===== src/rtl/alu_issue_stage_pkg.sv =====
// Shared decode constants and types for the ALU issue stage.
// The funct3 values follow the ALU result-mux order, so they pass straight through as alu_op.
package alu_issue_stage_pkg;

    localparam int DATA_W = 32;

    localparam logic [6:0] OPC_OP    = 7'b0110011;
    localparam logic [6:0] OPC_OPIMM = 7'b0010011;
    localparam logic [6:0] OPC_LUI   = 7'b0110111;
    localparam logic [6:0] OPC_AUIPC = 7'b0010111;

    localparam logic [2:0] F3_ADD  = 3'b000;
    localparam logic [2:0] F3_SLL  = 3'b001;
    localparam logic [2:0] F3_SLT  = 3'b010;
    localparam logic [2:0] F3_SLTU = 3'b011;
    localparam logic [2:0] F3_XOR  = 3'b100;
    localparam logic [2:0] F3_SR   = 3'b101;
    localparam logic [2:0] F3_OR   = 3'b110;
    localparam logic [2:0] F3_AND  = 3'b111;

    localparam logic [6:0] F7_BASE = 7'b0000000;
    localparam logic [6:0] F7_ALT  = 7'b0100000;

    typedef struct packed {
        logic [DATA_W-1:0] a;
        logic [DATA_W-1:0] b;
        logic [2:0]        op;
        logic              control;
        logic              legal;
    } operand_sel_t;

    // Only add/sub and the right shifts have an alternate (instr[30]) form.
    function automatic logic has_alt_form(input logic [2:0] f3);
        return (f3 == F3_ADD) || (f3 == F3_SR);
    endfunction

endpackage


===== src/rtl/alu_issue_stage_if.sv =====
// Upstream instruction handshake, flush, and the registered operand bundle handed to the ALU.
interface alu_issue_stage_if;
    import alu_issue_stage_pkg::*;

    logic              in_valid;
    logic              in_ready;
    logic [DATA_W-1:0] in_instr;
    logic [DATA_W-1:0] in_pc;
    logic [DATA_W-1:0] in_rs1;
    logic [DATA_W-1:0] in_rs2;
    logic              flush;
    logic              out_valid;
    logic              out_ready;
    logic [DATA_W-1:0] alu_a;
    logic [DATA_W-1:0] alu_b;
    logic [2:0]        alu_op;
    logic              alu_control;
    logic              alu_lt;
    logic              alu_ltu;
    logic [4:0]        rd;
    logic              wb_en;
    logic              illegal;

    modport master (
        output in_valid, in_instr, in_pc, in_rs1, in_rs2, flush, out_ready,
        input  in_ready, out_valid, alu_a, alu_b, alu_op, alu_control,
               alu_lt, alu_ltu, rd, wb_en, illegal
    );

    modport slave (
        input  in_valid, in_instr, in_pc, in_rs1, in_rs2, flush, out_ready,
        output in_ready, out_valid, alu_a, alu_b, alu_op, alu_control,
               alu_lt, alu_ltu, rd, wb_en, illegal
    );

endinterface


===== src/rtl/alu_issue_stage_imm_gen.sv =====
// Combinational I-type and U-type immediate extraction from the raw instruction word.
module imm_gen
    import alu_issue_stage_pkg::*;
(
    input  logic [DATA_W-1:0] instr,
    output logic [DATA_W-1:0] imm_i,
    output logic [DATA_W-1:0] imm_u
);

    assign imm_i = {{20{instr[31]}}, instr[31:20]};
    assign imm_u = {instr[31:12], 12'h000};

endmodule


===== src/rtl/alu_issue_stage.sv =====
// Issue stage in front of the RV32I ALU: decodes OP/OP-IMM/LUI/AUIPC, selects operands,
// precomputes the compare flags and holds the result in a single valid/ready register.
module alu_issue_stage
    import alu_issue_stage_pkg::*;
#(
    parameter int XLEN = 32
) (
    input  logic             clk,
    input  logic             rst,
    alu_issue_stage_if.slave bus
);

    logic [6:0]      opcode_s;
    logic [2:0]      funct3_s;
    logic [6:0]      funct7_s;
    logic [4:0]      rd_s;
    logic [XLEN-1:0] imm_i_s;
    logic [XLEN-1:0] imm_u_s;
    operand_sel_t    raw_s;
    operand_sel_t    sel_s;
    logic            lt_s;
    logic            ltu_s;
    logic            accept_s;

    assign opcode_s = bus.in_instr[6:0];
    assign funct3_s = bus.in_instr[14:12];
    assign funct7_s = bus.in_instr[31:25];
    assign rd_s     = bus.in_instr[11:7];

    imm_gen u_imm_gen (
        .instr (bus.in_instr),
        .imm_i (imm_i_s),
        .imm_u (imm_u_s)
    );

    // Format decode and operand selection; a non-11 low pair never matches any opcode constant.
    always_comb begin
        raw_s = '0;
        case (opcode_s)
            OPC_OP: begin
                raw_s.a       = bus.in_rs1;
                raw_s.b       = bus.in_rs2;
                raw_s.op      = funct3_s;
                raw_s.control = has_alt_form(funct3_s) ? bus.in_instr[30] : 1'b0;
                raw_s.legal   = (funct7_s == F7_BASE) ||
                                ((funct7_s == F7_ALT) && has_alt_form(funct3_s));
            end
            OPC_OPIMM: begin
                raw_s.a       = bus.in_rs1;
                raw_s.b       = imm_i_s;
                raw_s.op      = funct3_s;
                raw_s.control = (funct3_s == F3_SR) ? bus.in_instr[30] : 1'b0;
                case (funct3_s)
                    F3_SLL:  raw_s.legal = (funct7_s == F7_BASE);
                    F3_SR:   raw_s.legal = (funct7_s == F7_BASE) || (funct7_s == F7_ALT);
                    default: raw_s.legal = 1'b1;
                endcase
            end
            OPC_LUI: begin
                raw_s.b     = imm_u_s;
                raw_s.legal = 1'b1;
            end
            OPC_AUIPC: begin
                raw_s.a     = bus.in_pc;
                raw_s.b     = imm_u_s;
                raw_s.legal = 1'b1;
            end
            default: raw_s.legal = 1'b0;
        endcase
    end

    // Illegal encodings present zero operands and an ADD so the ALU sees a benign input.
    always_comb begin
        if (raw_s.legal) begin
            sel_s = raw_s;
        end else begin
            sel_s = '0;
        end
    end

    assign lt_s     = $signed(sel_s.a) < $signed(sel_s.b);
    assign ltu_s    = sel_s.a < sel_s.b;
    assign accept_s = bus.in_valid && bus.in_ready;
    assign bus.in_ready = !bus.out_valid || bus.out_ready;

    // Holding register: reset beats flush, flush beats accept, otherwise drain or hold.
    always_ff @(posedge clk) begin
        if (rst) begin
            bus.out_valid   <= 1'b0;
            bus.alu_a       <= '0;
            bus.alu_b       <= '0;
            bus.alu_op      <= 3'b000;
            bus.alu_control <= 1'b0;
            bus.alu_lt      <= 1'b0;
            bus.alu_ltu     <= 1'b0;
            bus.rd          <= 5'd0;
            bus.wb_en       <= 1'b0;
            bus.illegal     <= 1'b0;
        end else if (bus.flush) begin
            bus.out_valid <= 1'b0;
        end else if (accept_s) begin
            bus.out_valid   <= 1'b1;
            bus.alu_a       <= sel_s.a;
            bus.alu_b       <= sel_s.b;
            bus.alu_op      <= sel_s.op;
            bus.alu_control <= sel_s.control;
            bus.alu_lt      <= lt_s;
            bus.alu_ltu     <= ltu_s;
            bus.rd          <= rd_s;
            bus.wb_en       <= sel_s.legal && (rd_s != 5'd0);
            bus.illegal     <= !sel_s.legal;
        end else if (bus.out_ready) begin
            bus.out_valid <= 1'b0;
        end
    end

endmodule


===== src/flat_wrapper.sv =====
// flat-port wrapper written by rule: the top's interface ports become plain ports
module alu_issue_stage_flat import alu_issue_stage_pkg::*;
#(
    parameter int XLEN = 32
)
  (clk, rst, bus_in_valid, bus_in_instr, bus_in_pc, bus_in_rs1, bus_in_rs2, bus_flush, bus_out_ready, bus_in_ready, bus_out_valid, bus_alu_a, bus_alu_b, bus_alu_op, bus_alu_control, bus_alu_lt, bus_alu_ltu, bus_rd, bus_wb_en, bus_illegal);
  alu_issue_stage_if bus_i ();
  input  logic clk;
  input  logic rst;
  input wire logic [$bits(bus_i.in_valid)-1:0] bus_in_valid;
  input wire logic [$bits(bus_i.in_instr)-1:0] bus_in_instr;
  input wire logic [$bits(bus_i.in_pc)-1:0] bus_in_pc;
  input wire logic [$bits(bus_i.in_rs1)-1:0] bus_in_rs1;
  input wire logic [$bits(bus_i.in_rs2)-1:0] bus_in_rs2;
  input wire logic [$bits(bus_i.flush)-1:0] bus_flush;
  input wire logic [$bits(bus_i.out_ready)-1:0] bus_out_ready;
  output wire logic [$bits(bus_i.in_ready)-1:0] bus_in_ready;
  output wire logic [$bits(bus_i.out_valid)-1:0] bus_out_valid;
  output wire logic [$bits(bus_i.alu_a)-1:0] bus_alu_a;
  output wire logic [$bits(bus_i.alu_b)-1:0] bus_alu_b;
  output wire logic [$bits(bus_i.alu_op)-1:0] bus_alu_op;
  output wire logic [$bits(bus_i.alu_control)-1:0] bus_alu_control;
  output wire logic [$bits(bus_i.alu_lt)-1:0] bus_alu_lt;
  output wire logic [$bits(bus_i.alu_ltu)-1:0] bus_alu_ltu;
  output wire logic [$bits(bus_i.rd)-1:0] bus_rd;
  output wire logic [$bits(bus_i.wb_en)-1:0] bus_wb_en;
  output wire logic [$bits(bus_i.illegal)-1:0] bus_illegal;
  assign bus_i.in_valid = bus_in_valid;
  assign bus_i.in_instr = bus_in_instr;
  assign bus_i.in_pc = bus_in_pc;
  assign bus_i.in_rs1 = bus_in_rs1;
  assign bus_i.in_rs2 = bus_in_rs2;
  assign bus_i.flush = bus_flush;
  assign bus_i.out_ready = bus_out_ready;
  assign bus_in_ready = bus_i.in_ready;
  assign bus_out_valid = bus_i.out_valid;
  assign bus_alu_a = bus_i.alu_a;
  assign bus_alu_b = bus_i.alu_b;
  assign bus_alu_op = bus_i.alu_op;
  assign bus_alu_control = bus_i.alu_control;
  assign bus_alu_lt = bus_i.alu_lt;
  assign bus_alu_ltu = bus_i.alu_ltu;
  assign bus_rd = bus_i.rd;
  assign bus_wb_en = bus_i.wb_en;
  assign bus_illegal = bus_i.illegal;
  alu_issue_stage #(.XLEN(XLEN)) u_core (.clk(clk), .rst(rst), .bus(bus_i));
endmodule

===== config.mk =====
export PLATFORM = ihp-sg13g2
export DESIGN_NAME = alu_issue_stage_flat
export DESIGN_NICKNAME = d
export VERILOG_FILES = /design/src/rtl/alu_issue_stage_pkg.sv /design/src/rtl/alu_issue_stage_if.sv /design/src/rtl/alu_issue_stage_imm_gen.sv /design/src/rtl/alu_issue_stage.sv /design/src/flat_wrapper.sv
export SDC_FILE = /design/constraint.sdc
export NUM_CORES = 1
export LEC_CHECK = 0
export ABC_AREA = 1
export BUFFER_PORTS_ARGS = -buffer_cell sg13g2_buf_2
export CAP_MARGIN = 20
export CORE_UTILIZATION = 25
export CTS_CLUSTER_SIZE = 7
export DETAILED_ROUTE_END_ITERATION = 8
export SYNTH_ARGS = -nofsm -noshare
export SYNTH_HDL_FRONTEND = slang
export SYNTH_HIERARCHICAL = 1
export SYNTH_SLANG_ARGS = --single-unit

===== constraint.sdc =====
create_clock -name clk -period 1.9 [get_ports clk]
set_clock_uncertainty 0.05 [all_clocks]
set_input_delay 0.285 -clock clk [delete_from_list [all_inputs] [get_ports clk]]
set_output_delay 0.285 -clock clk [all_outputs]
set_load 0.1 [all_outputs]

==> results of run 1 <==
==> critical path: stages <==
cell	delay [ps]
buf_16	60
nand2b_2	130
nor2_2	90
nand2_2	80
nor2_2	140
buf_8	120
buf_16	70
buf_8	60
a22oi_1	100
nor2_2	90
and2_1	110
nand3b_1	140
nor3_2	70
or4_1	230
a21oi_2	90
nand2_2	60
nand2_2	40
nand2_2	50
a21oi_2	60
==> placed cells by master, fill, tap and decap left out, types with 9 or more instances in the layout <==
| cell | instances |
|---|---|
| nand2_1 | 72 |
| nand2_2 | 26 |
| inv_1 | 99 |
| dfrbpq_1 | 78 |
| a221oi_1 | 25 |
| buf_8 | 22 |
| buf_16 | 20 |
| nor2_2 | 23 |
| buf_2 | 228 |
| nor2b_1 | 34 |
| a21oi_2 | 9 |
| tielo | 12 |
| nor2_1 | 56 |
| nand3_1 | 17 |
| o21ai_1 | 86 |
| buf_1 | 234 |
| tiehi | 78 |
| a21oi_1 | 82 |
| a22oi_1 | 39 |
==> sequential cells by signal, indices dropped and copies added, names as in the netlist <==
register,flops
u_core/bus.alu_a,32
u_core/bus.alu_b,32
u_core/bus.rd,5
u_core/bus.alu_op,3
u_core/bus.alu_control,1
u_core/bus.alu_lt,1
u_core/bus.alu_ltu,1
u_core/bus.illegal,1
u_core/bus.out_valid,1
u_core/bus.wb_en,1
==> path summary, 6_finish.rpt <==
check                         endpoint  slack, ps
setup / recovery    u_core/bus.alu_ltu        -40
setup reg to reg   u_core/bus.alu_b[8]        550
hold reg to reg       u_core/bus.rd[4]        240
hold / removal    u_core/bus.out_valid         70
==> final cells by class <==
class | instances | area (um^2)
Tie cell | 90 | 653
Multi-Input combinational cell | 513 | 4920
Fill cell | 2714 | 25100
Sequential cell | 78 | 3820
Clock buffer | 17 | 749
Clock inverter | 2 | 10.9
Timing Repair Buffer | 494 | 4550
Inverter | 102 | 575
==> per-stage QoR <==
step	setup slack (ps)	cell area (um^2)	util	hold slack, ps	power, uW
2_1_floorplan	-40.8	10800	-	294	2820
3_3_place_gp	-415	13900	0.343	224	3060
3_5_place_dp	-429	13900	0.343	229	3070
4_1_cts	-0.559	14800	0.367	33.3	4930
5_1_grt	-168	15300	0.378	32.8	5060
6_report	-42.4	15300	0.378	65.3	4900
==> logic make-up (layout without fill, tap and decap cells) <==
logic type | count (synthesis) | after routing | share of synthesized area
simple gates | 269 | 269 | 0.223
compound gates | 244 | 244 | 0.240
buf+inv | 212 | 615 | 0.160
flops | 78 | 78 | 0.375
other cells | 2 | 90 | 0.00142
==> power breakdown <==
group          total [uW]  internal [uW]  switching [uW]
clock                1830           1260             568
sequential           2350           2320            29.2
combinational         710            214             496
==> synthesized netlist by cell type <==
library cell,count,area (um^2)
inv_1,98,533
buf_1,89,646
a21oi_1,88,798
nand2_1,87,631
o21ai_1,86,780
dfrbpq_1,78,3820
nor2_1,68,494
a22oi_1,39,423
nor2b_1,35,318
a221oi_1,25,363
nand3_1,17,154
nand2_2,11,120
nor2_2,11,120
nor3_1,9,81.6
buf_4,8,116
buf_8,8,189
nand2b_1,7,63.5
nand4_1,5,54.4
and2_1,4,36.3
a21o_1,3,38.1
a21oi_2,3,43.5
buf_2,3,27.2
inv_2,3,21.8
nor2b_2,3,38.1
nor3_2,3,49.0
nor4_1,3,32.7
and3_1,2,25.4
buf_16,2,90.7
nand3b_1,2,25.4
inv_4,1,10.9
nand2b_2,1,14.5
or4_1,1,14.5
tiehi,1,7.26
tielo,1,7.26
==> routing by layer <==
metal   wire length (um)  up-vias
Metal4               931        2
Metal2             18000     3058
Metal5                 4        -
Metal3             15200      150
Metal1                 -     3583
==> timing repair <==
action / CTS / global route
resized for setup: 10 / 53
setup buffers: 17 / 19
setup endpoints to repair: 2 / 3
pin swaps: 8 / 36
==> reports/qor.yml, run 1 <==
global_routing:
  grt_max_degree: 17
  track_usage: 0.0786
  grt.busiest_layer: "Metal2"
  gr-usage-metal3: 0.127
  antenna_found_initial: 0
  grt_pass1_wl_um: 48600
  grt_overflow: 0
  grt_pass1_vias: 6803
  use_metal2: 0.194
  grt_util_metal4: 0
cells_and_area:
  final_cells: 1296
  drive_gt1_frac: 0.275
  layout-area-overhead-vs-synth_pct: 49.9
  fin_nets: 1429
  n_antenna_cell: 0
clock_network:
  cts_buffer_depth: 2
  h-tree-depth: 4
  numClockSinks: 78
  root_buffer: "buf_8"
  cts_inserted_buffers: 17
  cts.clk_slew.worst_paths_ps: 30
  hold_buffers: 0
  cts_tree: "done"
  insertion_delay_ps: 300
power_and_ir_drop:
  p_leak_uw: 1.64
  cellPowerDensity_mw_per_mm2: 321
  peakVddDrop_mv: 6.24
timing:
  slew_headroom: 0.859
  fin_ws_ps: -42.4
  setup_tns_ps: -82.5
  finalHoldViolCount: 0
  setup-violations-final: 2
  rsz0062_at_grt: "yes"
  worst_slew_pin_slew_ps: 354
  drv_fanout: 1
  max_freq_mhz: 515
  period_needed_ps: 1940
  slew_violations: 0
  period_share: 1.02
floorplan:
  start_util: 0.252
  die_x_um: 237
  rows: 53
  coreArea_mm2: 0.0404
  io_pins: 212
  tap_cells: 0
  dieArea_mm2: 0.0561
  die-height_um: 237
route:
  ant_nets: 0
  via_per_inst: 5.24
  vias: 6793
  wl_um: 34100
  wl_per_cell_um: 26.3
  drcViolationCount: 0
  drt-initial-drc-count: 384
  drt_first_pass_iters: 5
min_path:
  min-delay-start: "bus_flush"
  min_path_cells: 2
  min_path_type: "input port to flop"
synthesis:
  synthDistinctLibCells: 34
  syn-cell-area_mm2: 0.0102
  synthCells: 805
  yosys_warnings: 5
  synth_seq_cells: 78
  synth.avg_cell_area_um2: 12.7
  synth_seq_area_share: 0.375
worst_setup_path:
  r2r_cells: 7
  worstPathArrival_ps: 2060
  worstSetupPathType: "input port to flop"
  worstReg2RegStart: "u_core/bus.out_valid"
  crit_start: "bus_in_instr[6]"
  path_max_fanout: 7
  crit_required_ps: 2020
  cp-end-kind: "flop"
  cp-start-kind: "input port"
place:
  place_inst: 1245
  globalplace.congestion: 0.563
  io_buffers: 211
  dp_hpwl_um: 28800
outcome:
  status: "finished with violations"
  failed_checks: "fanout limit, setup timing"
flow_run:
  cap_violations: 0
No activity file was read; power rests on OpenSTA's default activity.
==> run 2: changes to the inputs <==
==> constraint.sdc (replaced) <==
create_clock -name clk -period 2.19 [get_ports clk]
set_clock_uncertainty 0.05 [all_clocks]
set_input_delay 0.3285 -clock clk [delete_from_list [all_inputs] [get_ports clk]]
set_output_delay 0.3285 -clock clk [all_outputs]
set_load 0.1 [all_outputs]
==> reports/qor.yml, run 2 (synthesis gave the netlist of run 1 again) <==
global_routing:
  grt_pass1_vias: 6717  # was 6803
  grt_max_degree: 17  # unchanged
  antenna_found_initial: 0  # unchanged
  grt_pass1_wl_um: 47500  # was 48600 um
  track_usage: 0.0771  # was 0.0786
  grt_overflow: 0  # unchanged
clock_network:
  insertion_delay_ps: 300  # about the same
  cts_tree: "done"  # unchanged
  cts_inserted_buffers: 17  # unchanged
  cts_buffer_depth: 2  # unchanged
  cts.clk_slew.worst_paths_ps: 30  # about the same
  numClockSinks: 78  # unchanged
  root_buffer: "buf_8"  # unchanged
  hold_buffers: 0  # unchanged
  h-tree-depth: 4  # unchanged
power_and_ir_drop:
  p_clk_frac: 0.375  # was 0.374
  switchingPower_uw: 935  # was 1090 uW
  p_seq_frac: 0.484  # was 0.481
  p_sw_frac: 0.222  # was 0.223
  power_frac_comb: 0.141  # was 0.145
  peakVddDrop_mv: 7.39  # was 6.24 mV
  total_power_uw: 4220  # was 4900 uW
  cellPowerDensity_mw_per_mm2: 289  # was 321 mW/mm^2
  p_leak_uw: 1.67  # was 1.64 uW
  internal_power_uw: 3280  # was 3800 uW
worst_setup_path:
  worstSetupPathType: "input port to flop"  # unchanged
  worst-path-buf-inv: 4  # unchanged
  critPathMostFrequentCell: "nand2_1"  # was nand2_2
  worstPathArrival_ps: 2180  # was 2060 ps
  crit_required_ps: 2310  # was 2020 ps
  cp-start-kind: "input port"  # unchanged
  cp-end-kind: "flop"  # unchanged
  critical-path-max-stage-delay_ps: 140  # was 230 ps
  path_max_fanout: 4  # was 7
  cp_top_family: "simple AND/OR/NAND/NOR gates"  # unchanged
  cp_slowest_cell: "nor2b_2"  # was or4_1
min_path:
  min_path_type: "input port to flop"  # unchanged
route:
  wl_per_cell_um: 26.4  # was 26.3 um
  drt-initial-drc-count: 366  # was 384
  ant_nets: 0  # unchanged
  wl_um: 32900  # was 34100 um
  drt_first_pass_iters: 5  # unchanged
  drcViolationCount: 0  # unchanged
  vias: 6566  # was 6793
  via_per_inst: 5.27  # was 5.24
timing:
  finalHoldViolCount: 0  # unchanged
  max_freq_mhz: 487
  drv_fanout: 1  # unchanged
  setup-violations-final: 0  # was 2
  period_needed_ps: 2050
  period_share: 0.938
  worst_slew_pin_slew_ps: 418  # was 354 ps
  hold-worst-slack_ps: 107  # was 65.3 ps
  slew_violations: 0  # unchanged
  slew_headroom: 0.833  # was 0.859
cells_and_area:
  layout-area-overhead-vs-synth_pct: 43.2  # was 49.9%
  fin_area_mm2: 0.0146  # was 0.0153 mm^2
  fin_nets: 1378  # was 1429
  drive_gt1_frac: 0.267  # was 0.275
  mostFrequentLayoutCell: "buf_2"  # was buf_1
  top_regs: "u_core/bus.alu_a (32), u_core/bus.alu_b (32), u_core/bus.rd (5)"  # unchanged
  nFillCells: 2743  # was 2714
  n_antenna_cell: 0  # unchanged
  seq_area_mm2: 0.00382  # unchanged
  multi_input_area_mm2: 0.00484  # was 0.00492 mm^2
  layout_common_cells: "buf_2, buf_1, inv_1"  # was buf_1, buf_2, inv_1
flow_run:
  cap_violations: 0  # unchanged
floorplan:
  io_pins: 212  # unchanged
  rows: 53  # unchanged
  die_x_um: 237  # unchanged
  coreArea_mm2: 0.0404  # unchanged
  dieArea_mm2: 0.0561  # unchanged
  tap_cells: 0  # unchanged
  start_util: 0.252  # unchanged
  die-height_um: 237  # unchanged
place:
  dp_hpwl_um: 28300  # was 28800 um
  globalplace.congestion: 0.558  # was 0.563
  dpl_cell_area_mm2: 0.0135  # was 0.0139 mm^2
  io_buffers: 211  # unchanged
outcome:
  failed_checks: "fanout limit"  # was fanout limit, setup timing
  status: "finished with violations"  # unchanged
[run 2: cell type report]
cell class | count | share of cell area
Multi-Input combinational cell | 513 | 0.332
Timing Repair Buffer | 443 | 0.271
Sequential cell | 78 | 0.262
Clock buffer | 17 | 0.0513
Tie cell | 90 | 0.0448
Inverter | 102 | 0.0390
Clock inverter | 2 | 0.000746
[run 2: path summary, 6_finish.rpt]
kind / start / endpoint / slack [ps] / depth (start not counted)
worst max-delay path: bus_in_instr[3] / u_core/bus.alu_ltu / 140 / 31
worst min-delay path: bus_flush / u_core/bus.out_valid / 110 / 2
worst max register to register: u_core/bus.out_valid / u_core/bus.alu_a[12] / 570 / 8
worst min register to register: u_core/bus.rd[0] / u_core/bus.rd[0] / 240 / 2
[run 2: through the flow]
step	worst slack, ps	setup TNS, ps	utilization	cells
floorplan	149	0	-	893
global placement	-193	-355	0.335	1211
detailed placement	-190	-336	0.335	1211
CTS	123	0	0.354	1230
global route	-27.0	-27.0	0.361	1245
finish	136	0	0.361	1245
[run 2: timing repair]
action,CTS,global route
setup buffers,0,17
gates resized for setup,0,35
setup endpoints to repair,0,2
[run 2: metal layers]
layer   track usage  share of wire  routed length, um  vias up
Metal5            0              0                  0        -
Metal1            -              -                  -     3483
Metal3        0.128           0.45              14800      163
Metal4      0.00875          0.046               1510        0
Metal2        0.177           0.50              16500     2920
[run 2: power groups by stage]
stage               Sequential (uW)  Combinational (uW)  Clock, uW
floorplan                      2300                 152          0
global placement               2060                 586          0
detailed placement             2060                 589          0
CTS                            2040                 591       1620
global route                   2050                 632       1680
finish                         2040                 593       1580
[run 2: worst reg2reg max path, stage delays in order, from the launching register on]
cell and delay (ps):
dfrbpq_1 190, nand2_1 60, nand3b_1 250, inv_1 290
buf_2 180, buf_1 120, buf_1 170, o21ai_1 80
a21oi_1 90
==> run 3: changes to the inputs <==
--- a/config.mk
+++ b/config.mk
@@ -6,11 +6,11 @@
 export NUM_CORES = 1
 export LEC_CHECK = 0
 export ABC_AREA = 1
-export BUFFER_PORTS_ARGS = -buffer_cell sg13g2_buf_2
 export CAP_MARGIN = 20
 export CORE_UTILIZATION = 25
 export CTS_CLUSTER_SIZE = 7
 export DETAILED_ROUTE_END_ITERATION = 8
+export DONT_BUFFER_PORTS = 1
 export SYNTH_ARGS = -nofsm -noshare
 export SYNTH_HDL_FRONTEND = slang
 export SYNTH_HIERARCHICAL = 1
==> reports/qor.yml, run 3 (synthesis gave the netlist of run 1 again) <==
clock_network:
  insertion_delay_ps: 300  # about the same
  cts.clk_slew.worst_paths_ps: 30  # about the same
  cts_tree: "done"  # unchanged
  cts_buffer_depth: 2  # unchanged
  postCtsSetupBuffers: 0  # unchanged
  numClockSinks: 78  # unchanged
  cts_inserted_buffers: 17  # unchanged
  h-tree-depth: 4  # unchanged
  root_buffer: "buf_8"  # unchanged
outcome:
  status: "finished with violations"  # unchanged
  failed_checks: "fanout limit"  # unchanged
global_routing:
  use_metal2: 0.176  # was 0.177
  gr-usage-metal3: 0.121  # was 0.128
  grt_pass1_wl_um: 43600  # was 47500 um
  grt.busiest_layer: "Metal2"  # unchanged
  antenna_found_initial: 0  # unchanged
  grt_overflow: 0  # unchanged
  grt_util_metal4: 0.00178  # was 0.00875
  grt_max_degree: 24  # was 17
  grt_pass1_vias: 5470  # was 6717
  track_usage: 0.0735  # was 0.0771
place:
  place_inst: 939  # was 1211
  io_buffers: 0  # was 211
  globalplace.congestion: 0.575  # was 0.558
  dp_hpwl_um: 27500  # was 28300 um
timing:
  worst_slew_pin_slew_ps: 497  # was 418 ps
  hold-worst-slack_ps: 28.9  # was 107 ps
  drv_fanout: 1  # unchanged
  setup-violations-final: 0  # unchanged
  setup_tns_ps: 0  # unchanged
  period_needed_ps: 2000  # was 2050 ps
  period_share: 0.915  # was 0.938
  rsz0062_at_grt: "no"
  slew_violations: 0  # unchanged
  finalHoldViolCount: 0  # unchanged
  max_freq_mhz: 499  # was 487 MHz
  slew_headroom: 0.802  # was 0.833
worst_setup_path:
  cp-start-kind: "input port"  # unchanged
  worstSetupPathType: "input port to flop"  # unchanged
  cp-end-kind: "flop"  # unchanged
  worstPathArrival_ps: 2130  # was 2180 ps
  crit_required_ps: 2310  # about the same
  path_max_fanout: 8  # was 4
cells_and_area:
  fin_nets: 1092  # was 1378
  layout-area-overhead-vs-synth_pct: 16.7  # was 43.2%
  top_regs: "u_core/bus.alu_a (32), u_core/bus.alu_b (32), u_core/bus.rd (5)"  # unchanged
  nFillCells: 2794  # was 2743
  n_antenna_cell: 0  # unchanged
  layout_common_cells: "buf_1, inv_1, a21oi_1"  # was buf_2, buf_1, inv_1
  mostFrequentLayoutCell: "buf_1"  # was buf_2
  drive_gt1_frac: 0.0855  # was 0.267
  final_cells: 959  # was 1245
route:
  drt_first_pass_iters: 5  # unchanged
  vias: 5696  # was 6566
  ant_nets: 0  # unchanged
  drcViolationCount: 0  # unchanged
  via_per_inst: 5.94  # was 5.27
  wl_metal3_um: 14700  # was 14800 um
  drt-initial-drc-count: 361  # was 366
  drt-metal2-wl_um: 15300  # was 16500 um
  wl_metal4_um: 1630  # was 1510 um
  wl_um: 31600  # was 32900 um
  wl_per_cell_um: 33.0  # was 26.4 um
min_path:
  min_path_type: "input port to flop"  # unchanged
power_and_ir_drop:
  peakVddDrop_mv: 15.0  # was 7.39 mV
  p_leak_uw: 1.82  # was 1.67 uW
  cellPowerDensity_mw_per_mm2: 343  # was 289 mW/mm^2
  total_power_uw: 4070  # was 4220 uW
floorplan:
  die-height_um: 237  # unchanged
  dieArea_mm2: 0.0561  # unchanged
  start_util: 0.252  # unchanged
  rows: 53  # unchanged
  die_x_um: 237  # unchanged
  tap_cells: 0  # unchanged
  io_pins: 212  # unchanged
  coreArea_mm2: 0.0404  # unchanged
flow_run:
  cap_violations: 0  # unchanged
## run 3: timing repair
action | in CTS | in global routing
hold buffers | 0 | 1
gates resized for setup | 0 | 1
setup endpoints to repair | 0 | 2
endpoints found under the hold margin | 0 | 6
## run 3: worst max-delay path: stages
cell and delay [ps]:
nand2b_2 90, nor2_2 50, nand2_2 50, buf_2 90, inv_2 80, buf_8 110
a221oi_1 350, nor2_2 100, nand2_1 50, inv_1 40, a21oi_1 90, buf_1 110
a21oi_1 70, nor3_1 100, or4_1 120, nor2_1 40, o21ai_1 60, nand2_1 80
nand2_1 70, a21oi_2 60
## run 3: final timing paths
path	start	endpoint	slack, ps	depth (start not counted)
max	bus_in_instr[6]	u_core/bus.alu_lt	190	20
min	rst	u_core/bus.alu_ltu	30	1
max reg2reg	u_core/bus.out_valid	u_core/bus.alu_a[16]	560	8
min reg2reg	u_core/bus.rd[1]	u_core/bus.rd[1]	530	2
## run 3: cell type report
class / count / area [um^2] / area share
multi-input combinational: 513 / 4720 / 0.397
clock inverter: 2 / 10.9 / 0.000916
sequential: 78 / 3820 / 0.321
inverter: 102 / 566 / 0.0476
timing repair buffer: 157 / 1370 / 0.115
clock buffer: 17 / 749 / 0.0630
tie: 90 / 653 / 0.0549
## run 3: where the power goes
part	switching, uW	internal [uW]
Sequential	286	2020
Clock	495	1100
Combinational	114	65.1
Total	896	3180
## run 3: metrics by stage
step / area [um^2] / util / setup WS [ps]
after floorplan: 10800 / - / 149
after global placement: 11100 / 0.275 / -108
after detailed placement: 11100 / 0.275 / -162
after global routing: 11900 / 0.294 / 1.26
after CTS: 11900 / 0.294 / 162
final: 11900 / 0.294 / 186
## run 3: layer usage
layer | vias to the layer above | part of all wire
Metal2 | 2609 | 0.48
Metal5 | - | 0
Metal4 | 0 | 0.052
Metal1 | 2908 | -
Metal3 | 179 | 0.46
